### src/rtl/uart_r.sv
// rtl/uart_r.sv - memory-mapped 8N1 UART receiver with byte FIFO and status flags
module uart_r #(
    parameter logic [31:0] DIV_RESET = 32'd1,
    parameter int          FIFO_LOG2 = 4
) (
    input  logic        clk,
    input  logic        reset,
    input  logic        sel,
    input  logic        wen,
    input  logic [31:0] addr,
    input  logic [31:0] wdata,
    output logic [31:0] rdata,
    input  logic        rx
);

    localparam int DEPTH = 1 << FIFO_LOG2;
    localparam logic [FIFO_LOG2:0] FULL_CNT = (FIFO_LOG2 + 1)'(DEPTH);

    typedef enum logic [1:0] {IDLE, START, DATA, STOP} state_t;

    state_t                 state, state_n;
    logic [31:0]            clk_div;
    logic [31:0]            cnt, cnt_n;
    logic [2:0]             bitn, bitn_n;
    logic [7:0]             shreg, shreg_n;
    logic                   rx_meta, rx_s;
    logic                   push, ferr_set;
    logic                   overrun, frame_err;

    logic [7:0]             mem [DEPTH];
    logic [FIFO_LOG2-1:0]   wptr, rptr;
    logic [FIFO_LOG2:0]     count;

    logic                   rd, wr, empty, full, pop, push_ok, ovr_set;
    logic                   unused_ok;

    assign unused_ok = &{1'b0, addr[31:8]};
    assign rd        = sel && !wen;
    assign wr        = sel && wen;
    assign empty     = (count == '0);
    assign full      = (count == FULL_CNT);
    assign pop       = rd && (addr[7:0] == 8'h00) && !empty;
    // A full FIFO still accepts a byte when a pop frees the head slot on the same edge.
    assign push_ok   = push && (!full || pop);
    assign ovr_set   = push && full && !pop;

    always_ff @(posedge clk) begin
        if (reset) begin
            rx_meta <= 1'b1;
            rx_s    <= 1'b1;
        end else begin
            rx_meta <= rx;
            rx_s    <= rx_meta;
        end
    end

    always_comb begin
        state_n  = state;
        cnt_n    = (cnt != 32'd0) ? cnt - 32'd1 : cnt;
        bitn_n   = bitn;
        shreg_n  = shreg;
        push     = 1'b0;
        ferr_set = 1'b0;
        case (state)
            IDLE: begin
                cnt_n = cnt;
                if (!rx_s) begin
                    cnt_n   = clk_div >> 1;
                    state_n = START;
                end
            end
            START: begin
                if (cnt == 32'd0) begin
                    if (!rx_s) begin
                        cnt_n   = clk_div;
                        bitn_n  = 3'd0;
                        state_n = DATA;
                    end else begin
                        state_n = IDLE;
                    end
                end
            end
            DATA: begin
                if (cnt == 32'd0) begin
                    shreg_n = {rx_s, shreg[7:1]};
                    cnt_n   = clk_div;
                    bitn_n  = bitn + 3'd1;
                    if (bitn == 3'd7) state_n = STOP;
                end
            end
            STOP: begin
                if (cnt == 32'd0) begin
                    push     = rx_s;
                    ferr_set = !rx_s;
                    state_n  = IDLE;
                end
            end
            default: state_n = IDLE;
        endcase
    end

    always_ff @(posedge clk) begin
        if (reset) begin
            state <= IDLE;
            cnt   <= 32'd0;
            bitn  <= 3'd0;
            shreg <= 8'd0;
        end else begin
            state <= state_n;
            bitn  <= bitn_n;
            shreg <= shreg_n;
            cnt   <= (wr && addr[7:0] == 8'h04) ? wdata : cnt_n;
        end
    end

    always_ff @(posedge clk) begin
        if (reset) begin
            clk_div   <= DIV_RESET;
            overrun   <= 1'b0;
            frame_err <= 1'b0;
        end else begin
            if (wr && addr[7:0] == 8'h04) clk_div <= wdata;
            // A new error in the same cycle as a clear keeps the flag set.
            if (ovr_set)                       overrun <= 1'b1;
            else if (wr && addr[7:0] == 8'h08) overrun <= 1'b0;
            if (ferr_set)                      frame_err <= 1'b1;
            else if (wr && addr[7:0] == 8'h08) frame_err <= 1'b0;
        end
    end

    always_ff @(posedge clk) begin
        if (push_ok) mem[wptr] <= shreg;
    end

    always_ff @(posedge clk) begin
        if (reset) begin
            wptr  <= '0;
            rptr  <= '0;
            count <= '0;
        end else begin
            if (push_ok) wptr <= wptr + 1'b1;
            if (pop)     rptr <= rptr + 1'b1;
            case ({push_ok, pop})
                2'b10:   count <= count + 1'b1;
                2'b01:   count <= count - 1'b1;
                default: count <= count;
            endcase
        end
    end

    always_ff @(posedge clk) begin
        if (reset) begin
            rdata <= 32'd0;
        end else if (rd) begin
            case (addr[7:0])
                8'h00:   rdata <= empty ? 32'd0 : {24'd0, mem[rptr]};
                8'h04:   rdata <= clk_div;
                8'h08:   rdata <= {29'd0, frame_err, overrun, !empty};
                default: rdata <= 32'd0;
            endcase
        end
    end

endmodule

### config.mk
export PLATFORM = asap7
export DESIGN_NAME = uart_r
export DESIGN_NICKNAME = d
export VERILOG_FILES = /design/src/rtl/uart_r.sv
export SDC_FILE = /design/constraint.sdc
export NUM_CORES = 1
export LEC_CHECK = 0
export ABC_AREA = 1
export BUFFER_PORTS_ARGS = -buffer_cell BUFx2_ASAP7_75t_R
export CORE_ASPECT_RATIO = 0.9
export CORE_MARGIN = 3
export CORE_UTILIZATION = 45
export CORNER = WC
export CTS_CLUSTER_SIZE = 16
export DETAILED_ROUTE_END_ITERATION = 12
export PLACE_DENSITY_LB_ADDON = 0.12
export REMOVE_ABC_BUFFERS = 1
export SYNTH_ARGS = -nofsm -noshare
export SYNTH_HDL_FRONTEND = slang
export SYNTH_SLANG_ARGS = --single-unit
### constraint.sdc
# times in ps, capacitances in fF
create_clock -name clk -period 865 [get_ports clk]
set_clock_uncertainty 10 [all_clocks]
set_input_delay 0 -clock clk [delete_from_list [all_inputs] [get_ports clk]]
set_output_delay 0 -clock clk [all_outputs]
set_load 3 [all_outputs]
==> flow_summary_export.csv, run 1 <==
group,metric,value,unit
run_status,status,"finished, final reports clean",
cells_and_area,finalInstanceArea,226,µm²
clock_tree,post-cts-setup-buffers,0,
clock_tree,cts_tree,"done",
power,switching_share,34.4,%
floorplanning,start_util,46.0,%
setup_path,crit_path_max_incr_delay,101,ps
synthesis,ys_types,39,
synthesis,yosys_register_bits,258,
routing,viasPerCell,7.42,
synthesis,synth-compound-area-share,34.3,%
cells_and_area,areaGrowthSynthToFinish,8.57,%
sta,setup_slack,134,ps
synthesis,netlist_area,208,µm²
place,dpl.hpwl,3270,µm
setup_path,ff2ff_path_depth,16,
cells_and_area,multi_input_area,108,µm²
floorplanning,rows,74,
cells_and_area,fin_util,49.9,%
power,seq_power_share,38.2,%
place,pre_cts_slack,151,ps
cells_and_area,final_cell_mix,"AO21x1 (299), BUFx2 (262), DFFHQNx1 (257)",
synthesis,async_flop_share,0,%
min_path,min_path_cells,7,
synthesis,ys_warn_count,1,
synthesis,postSynthCellCount,1741,
power,p_comb_share,34.5,%
floorplanning,die_x,28.7,µm
power,p_clk_share,27.3,%
routing,vias,15100,
setup_path,slowest_stage,"DFFHQNx1",
cells_and_area,antenna_cells,0,
routing,first_pass_iters,4,
clock_tree,cts_buffers,20,
grt,grt_usage,7.54,%
synthesis,synthSimpleGateAreaFrac,17.3,%
setup_path,crit_path_end_kind,"flop",
clock_tree,ctsResizeCount,0,
min_path,worst_hold_startpoint,"wdata[3]",
synthesis,yosysSeqAreaShare,36.2,%
flow_run,cap_viol_max_count,0,
synthesis,synth_xor_area_share,0.309,%
sta,period_needed,731,ps
power,p_per_area,3750,mW/mm²
floorplanning,die_area,756,µm²
clock_tree,cts_buffer_depth,3,
floorplanning,io_pins,101,
synthesis,ys.flop_type,"DFFHQNx1",
clock_tree,htreeDepth,1,
power,p_leak,3.04,µW
setup_path,r2r-end,"count[3]",
sta,report.final.hold_viol_count,0,
sta,rsz0062_at_grt,"no",
setup_path,path_max_fanout,5,
clock_tree,clk_latency,129,ps
sta,slew_headroom,5.28,%
sta,setup_tns,0,ps
clock_tree,clockRootBuffer,"BUFx8",
grt,grt_remaining_overflow,0,
setup_path,cp-start-kind,"flop",
power,power.internal,551,µW
floorplanning,core_area,452,µm²
routing,drc,0,
grt,grt_first_pass_wirelength,7450,µm
routing,wl_per_cell,2.40,µm
cells_and_area,fillers,2467,
setup_path,regToRegSetupSlack,134,ps
setup_path,critPathArrivalTime,818,ps
setup_path,required,952,ps
cells_and_area,regArea,75.2,µm²
synthesis,postSynthAreaPerCell,0.119,µm²
sta,max_freq,1370,MHz
power,ir_worst_vdd,1.85,mV
setup_path,crit_type,"flop to flop",
setup_path,r2r_start,"cnt[10]",
cells_and_area,nets,1946,
place,place_congestion,0.569,
synthesis,synth_comb_area_leader,"compound AO/OA/AOI/OAI gates",
grt,grt_pass1_vias,13400,
cells_and_area,final_layout_size_suffix_gt1_share,27.3,%
routing,drt_wl_total,4870,µm
sta,setup_viol,0,
synthesis,synthAdderAreaFrac,0.196,%
sta,worstMarginPinSlew,303,ps
clock_tree,hold_buffers,156,
min_path,min_to,"cnt[3]",
grt,grt_max_degree,78,
setup_path,cp_common_cell,"NAND2x1",
place,dpl-instance-area,207,µm²
cells_and_area,layout_commonest_cell,"AO21x1",
place,portBuffers,76,
clock_tree,clk_pin_slew,21,ps
routing,postRouteAntennaNets,0,
floorplanning,die_h,26.4,µm
sta,post-route-period-util,84.5,%
clock_tree,cts.sinks,258,
routing,drt_iter0_markers,267,
sta,drv_slew,0,
setup_path,path_cells,"NAND2x1 > NOR2x1 > NAND2x1 > NOR2x1 > AND2x2 > AND4x1 > OR2x2 > INVx1 > FAx1 > INVx1 > FAx1 > NAND2x1 > OAI21x1 > NAND2x1 > NOR2x1 > NOR3x1",
min_path,hp-class,"primary input to flop",
power,p_switching,291,µW
==> per-stage QoR <==
step / hold slack, ps / cells / total power [µW]
floorplan: -18.7 / 1594 / 564
global placement: 31.7 / 1845 / 607
detailed placement: 32.2 / 1845 / 608
CTS: 0.110 / 2030 / 847
global route: 1.34 / 2030 / 873
finish: 5.97 / 2030 / 846
==> cell families (layout without fill, tap and decap cells) <==
group / Yosys count / after routing
adder cells (fa/ha/maj): 2 / 2
AO/OA/AOI/OAI: 686 / 686
flip-flops: 258 / 258
buffers and inverters: 406 / 547
XOR/XNOR: 4 / 4
AND/OR/NAND/NOR: 385 / 385
==> worst max-delay path, delay by kind of cell, from the launching register on <==
kind | cells | cell delay [ps]
AOI/OAI and AO/OA | 1 | 28
adders and majority gates | 2 | 83
DFF | 1 | 101
and+or+nand+nor | 11 | 398
buffers and inverters | 2 | 77
==> sequential cells by signal (all words and copies together) (netlist names), 2 cells and up, named ones only <==
| name | cells |
|---|---|
| bitn | 3 |
| clk_div | 32 |
| cnt | 32 |
| count | 5 |
| mem | 128 |
| rdata | 32 |
| rptr | 4 |
| shreg | 8 |
| state | 2 |
| wptr | 4 |
==> layout make-up <==
| class | instances | share of cell area (%) |
|---|---|---|
| inverter | 259 | 5.18 |
| multi-input combinational | 1077 | 48.0 |
| tap | 148 | 1.91 |
| clock inverter | 1 | 0.168 |
| clock buffer | 28 | 3.02 |
| sequential | 258 | 33.3 |
| timing repair buffer | 259 | 8.42 |
==> worst max path at each step <==
stage	start	depth (start not counted)	end	slack, ps
final	cnt[10]	16	count[3]	134
after global routing	cnt[10]	16	count[3]	106
after CTS	cnt[10]	16	count[3]	143
after detailed placement	cnt[10]	16	count[3]	151
after global placement	cnt[10]	16	count[3]	161
after floorplan	addr[6]	11	cnt[10]	-348
==> cell usage after synthesis, types with 14 or more instances <==
cell type	number	share of area (%)
AOI211x1	14	1.2
AND2x2	62	2.6
OR3x1	20	0.84
NOR2x1	138	5.8
NAND2x2	18	1.3
AO32x1	16	0.90
BUFx2	113	4.0
NAND2x1	72	3.0
AOI21x1	70	3.9
OA211x2	27	1.5
AND3x1	39	1.6
INVx1	248	5.2
BUFx6f	17	1.2
OA21x2	82	4.0
OAI21x1	161	9.0
DFFHQNx1	258	36
AO21x1	299	13
==> metal layers <==
layer,track usage [%],vias to the layer above,wire [µm]
M1,-,5964,-
M2,19.8,8308,2180
M3,13.5,712,2100
M4,2.21,80,481
M5,1.21,0,112
M6,0,0,0
M7,0,-,0
==> power by group through the flow <==
stage               Combinational, µW  Clock (µW)  Sequential (µW)
floorplan                         234           0              330
global placement                  276           0              332
finish                            292         231              323
global route                      306         243              324
CTS                               290         234              323
detailed placement                276           0              332
(Power assumes the default switching activity.)
==> run 2, diff against run 1 <==
clock period = 618 ps   (was 865 ps; I/O delays follow)
==> run 2 against run 1 <==
The run now ends with max-slew violations unresolved. Worst setup slack lost 120 ps. Wire length grew 2.4%. Count of clock-buffer cells in the layout is the same. Non-clock buffer count grew 83. Register-to-register slack worse by 120 ps. Critical path depth stayed put. Cell count is 4.1% higher. First-iteration DRC count down 0.75%. Global-route usage increased by 0.12 points. Combinational power grew 58%. Critical path type unchanged. Critical endpoint unchanged. Largest power group is now combinational logic.
==> flow_summary_export.csv, run 2 (synthesis gave the netlist of run 1 again) <==
group,metric,value,unit
run_status,status,"complete, but fails checks",
run_status,violations,"max-slew violations",
cells_and_area,layout_commonest_cell,"BUFx2",
cells_and_area,antenna_cells,0,
routing,drt_wl_total,4990,µm
setup_path,crit_path_max_incr_delay,83,ps
grt,grt_remaining_overflow,0,
min_path,hp-class,"primary input to flop",
setup_path,r2r-end,"count[3]",
cells_and_area,fin_util,51.4,%
setup_path,slowest_stage,"DFFHQNx1",
sta,drv_slew,31,
floorplanning,io_pins,101,
cells_and_area,nets,2029,
power,ir_worst_vdd,2.89,mV
setup_path,ff2ff_path_depth,16,
setup_path,required,704,ps
place,dpl.hpwl,3500,µm
setup_path,r2r_start,"cnt[20]",
clock_tree,cts_buffers,20,
setup_path,crit_path_end_kind,"flop",
cells_and_area,largest_register_ffs,128,
setup_path,crit_type,"flop to flop",
cells_and_area,final_layout_size_suffix_gt1_share,30.5,%
clock_tree,cts_tree,"done",
routing,drc,0,
grt,grt_first_pass_wirelength,7550,µm
sta,post-route-period-util,98.3,%
place,place_congestion,0.577,
sta,report.final.hold_viol_count,0,
routing,drt_iter0_markers,265,
cells_and_area,final_cell_mix,"BUFx2 (332), AO21x1 (298), DFFHQNx1 (257)",
routing,wl_per_cell,2.36,µm
floorplanning,die_x,28.7,µm
place,pre_cts_slack,20.7,ps
sta,rsz0062_at_grt,"yes",
routing,viasPerCell,7.37,
sta,period_needed,607,ps
setup_path,endpoint,"count[3]",
floorplanning,rows,74,
grt,grt_pass1_vias,13700,
sta,slew_headroom,-7.93,%
setup_path,path_cells,"NAND2x1 > NOR2x1 > NAND2x1 > NOR2x1 > AND2x2 > AND4x1 > OR2x2 > INVx2 > FAx1 > INVx1 > FAx1 > AND2x2 > INVx2 > NAND2x1 > NOR2x1 > NOR3x1",
clock_tree,htreeDepth,1,
floorplanning,start_util,46.0,%
power,power.total,1220,µW
power,p_per_area,5260,mW/mm²
routing,postRouteAntennaNets,0,
setup_path,cp-start-kind,"flop",
clock_tree,cts_buffer_depth,3,
sta,setup_slack,10.7,ps
routing,vias,15600,
clock_tree,clockRootBuffer,"BUFx8",
clock_tree,cts.sinks,258,
clock_tree,clk_pin_slew,21,ps
setup_path,path_max_fanout,3,
floorplanning,core_area,452,µm²
clock_tree,clk_latency,128,ps
grt,grt_max_degree,78,
routing,first_pass_iters,4,
cells_and_area,areaGrowthSynthToFinish,11.8,%
setup_path,critPathArrivalTime,694,ps
power,p_leak,3.19,µW
sta,setup_viol,0,
sta,worstMarginPinSlew,345,ps
cells_and_area,largest_register,"mem",
grt,grt_usage,7.66,%
floorplanning,die_h,26.4,µm
floorplanning,die_area,756,µm²
setup_path,regToRegSetupSlack,11,ps
setup_path,crit_start,"cnt[20]",
sta,max_freq,1650,MHz
flow_run,cap_viol_max_count,0,
place,portBuffers,76,
run 2: cell count changes in the layout (fill, tap and decap cells not counted), sizes merged:
cell | before | now
BUF | 287 | 370
run 2: worst min path at each step:
stage	start	endpoint	slack [ps]	cells past startpoint
floorplan	reset	cnt[10]	-19	1
global placement	rx	rx_meta	32	2
detailed placement	rx	rx_meta	32	2
CTS	wdata[3]	cnt[3]	0.1	7
global route	wdata[3]	cnt[3]	1	7
finish	wdata[3]	cnt[3]	5	7
run 2: per-layer routing:
layer | wire length, µm | share of wire (%) | global-route usage [%]
M7 | 0 | 0 | 0
M6 | 0 | 0 | 0
M5 | 115 | 2.3 | 1.14
M4 | 453 | 9.1 | 2.05
M3 | 2150 | 43 | 13.7
M2 | 2270 | 46 | 20.3
run 2: where the power goes:
part	leakage [µW]	switching, µW	internal [µW]
registers	0.673	14.4	425
logic	2.37	262	197
clock network	0.147	143	179
run 2: cell type report:
cell class	count	area [µm²]
fill	2433	220
clock inverter	1	0.408
sequential	258	75.2
timing repair buffer	342	25.6
clock buffer	28	6.81
inverter	259	11.7
multi-input combinational	1077	108
tap	148	4.32
run 2: stage by stage:
stage	area [µm²]	instances	hold slack, ps	setup TNS (ps)
3_5_place_dp	213	1923	32.3	0
4_1_cts	232	2108	0.0973	0
5_1_grt	232	2113	1.49	-16.7
6_report	232	2113	5.29	0
3_3_place_gp	213	1923	32.3	0
2_1_floorplan	195	1594	-18.7	-23725
run 2: worst max-delay path, delay by kind of cell (launching register included):
kind          cells  cell delay, ps
flops             1              83
fa+ha+maj         2              85
simple gates     11             331
buf+inv           3              65
run 2: repair_timing:
item                                    in CTS  in global routing
hold buffers                               156                  1
endpoints found under the setup margin       0                 10
setup buffers                                0                  4
hold endpoints to repair                    74                  1
resized for setup                            0                  3
==> run 3, diff against run 2 <==
SETUP_SLACK_MARGIN = 50.0   (was unset)
==> run 3 against run 2 <==
The run still ends with max-slew violations unresolved. Sequential cell count stayed put. First-iteration DRC count down 0.38%. Wire length increased by 2.0%. Worst setup slack improved by 11 ps. Combinational power up 9.3%. Critical endpoint unchanged.
==> flow_summary_export.csv, run 3 (synthesis gave the netlist of run 1 again) <==
group,metric,value,unit
grt,grt_max_degree,78,
sta,post-route-period-util,96.5,%
grt,grt_remaining_overflow,0,
routing,viasPerCell,7.32,
grt,grt_pass1_vias,13800,
cells_and_area,largest_register_ffs,128,
sta,slew_headroom,-2.45,%
floorplanning,core_area,452,µm²
setup_path,critPathArrivalTime,683,ps
run_status,violations,"max-slew violations",
floorplanning,start_util,46.0,%
power,p_leak,3.36,µW
routing,wl_per_cell,2.37,µm
setup_path,crit_path_end_kind,"flop",
cells_and_area,fin_util,52.8,%
routing,wl_m4,484,µm
min_path,min_path_cells,4,
sta,worstMarginPinSlew,328,ps
place,dp.cells,1923,
grt,grt_usage,7.70,%
routing,first_pass_iters,4,
routing,drc,0,
sta,drv_slew,24,
place,pre_cts_slack,20.7,ps
clock_tree,cts_buffer_depth,3,
place,portBuffers,76,
floorplanning,rows,74,
power,p_per_area,5310,mW/mm²
routing,drt_iter0_markers,264,
setup_path,crit_type,"flop to flop",
min_path,worst_hold_startpoint,"reset",
min_path,min_to,"clk_div[6]",
setup_path,ff2ff_path_depth,16,
clock_tree,htreeDepth,1,
cells_and_area,antenna_cells,0,
setup_path,cp-start-kind,"flop",
routing,dr_wl_m3,2210,µm
routing,postRouteAntennaNets,0,
sta,setup_slack,21.5,ps
cells_and_area,final_cell_mix,"BUFx2 (337), AO21x1 (298), DFFHQNx1 (257)",
setup_path,required,704,ps
cells_and_area,largest_register,"mem",
place,dpl-instance-area,213,µm²
cells_and_area,fillers,2454,
setup_path,regToRegSetupSlack,21,ps
clock_tree,clockRootBuffer,"BUFx8",
routing,drt_wl_total,5090,µm
grt,grt_first_pass_wirelength,7590,µm
clock_tree,cts.sinks,258,
min_path,hp-class,"primary input to flop",
flow_run,cap_viol_max_count,0,
floorplanning,die_x,28.7,µm
routing,vias,15700,
cells_and_area,stdcell_count,2144,
cells_and_area,final_layout_size_suffix_gt1_share,32.6,%
sta,rsz0062_at_grt,"yes",
power,ir_worst_vdd,2.90,mV
floorplanning,die_area,756,µm²
clock_tree,cts_tree,"done",
place,place_congestion,0.577,
sta,max_freq,1680,MHz
floorplanning,die_h,26.4,µm
setup_path,crit_start,"cnt[11]",
setup_path,r2r-end,"count[3]",
sta,setup_viol,0,
power,power.total,1270,µW
clock_tree,cts_buffers,20,
cells_and_area,areaGrowthSynthToFinish,14.8,%
setup_path,r2r_start,"cnt[11]",
clock_tree,clk_latency,128,ps
run_status,status,"complete, but fails checks",
clock_tree,clk_pin_slew,20,ps
floorplanning,io_pins,101,
cells_and_area,layout_commonest_cell,"BUFx2",
cells_and_area,finalInstanceArea,239,µm²
setup_path,path_max_fanout,3,
cells_and_area,nets,2060,
sta,period_needed,597,ps
routing,m2Wirelength,2290,µm
sta,report.final.hold_viol_count,0,
place,dpl.hpwl,3500,µm
run 3: worst max path at each step:
stage / to / slack [ps] / depth (start not counted)
after CTS: count[3] / 14 / 16
after global routing: count[3] / -5 / 16
after floorplan: cnt[10] / -595 / 11
after detailed placement: count[3] / 21 / 16
after global placement: count[3] / 22 / 16
final: count[3] / 21 / 16
run 3: per-layer routing:
layer	track usage, %	share of wire (%)	vias up
M7	0	0	-
M4	2.05	9.5	98
M5	1.12	2.1	0
M3	13.9	43	744
M1	-	-	6190
M2	20.4	45	8658
M6	0	0	0
run 3: report_power, final:
group	switching [µW]	leakage (µW)	internal, µW
clock network	143	0.147	179
registers	14.2	0.673	425
logic	279	2.54	224
total	436	3.36	827
run 3: critical path: stages, from the launching register on:
cell,delay (ps)
DFFHQNx1,84
NAND2x1,25
NOR2x1,29
NAND2x1,24
NOR2x1,21
AND2x2,36
AND4x1,54
OR2x2,38
INVx2,14
FAx1,31
INVx1,34
FAx1,49
AND2x2,43
INVx2,14
NAND2x1,20
NOR2x1,20
NOR3x1,17
run 3: final cells by class:
type | instances | area [µm²] | share of cell area [%]
multi-input cells | 1078 | 110 | 46.2
repair buffers | 369 | 29.2 | 12.3
repair inverters | 3 | 0.467 | 0.196
well taps | 148 | 4.32 | 1.81
clock buffers | 28 | 6.81 | 2.85
clock inverters | 1 | 0.408 | 0.171
flip-flops and latches | 258 | 75.2 | 31.5
inverters | 259 | 11.8 | 4.94
run 3: timing repair:
action	in CTS	in global routing
pin swaps	15	31
hold buffers	152	0
endpoints found under the hold margin	74	0
resized for setup	10	76
gates cloned	2	3
setup buffers	12	23
endpoints found under the setup margin	91	110
run 3: stage by stage:
stage	hold slack, ps	setup TNS [ps]
2_1_floorplan	-18.7	-23725
5_1_grt	1.49	-5.05
3_3_place_gp	32.3	0
4_1_cts	0.0973	0
6_report	0.471	0
3_5_place_dp	32.3	0
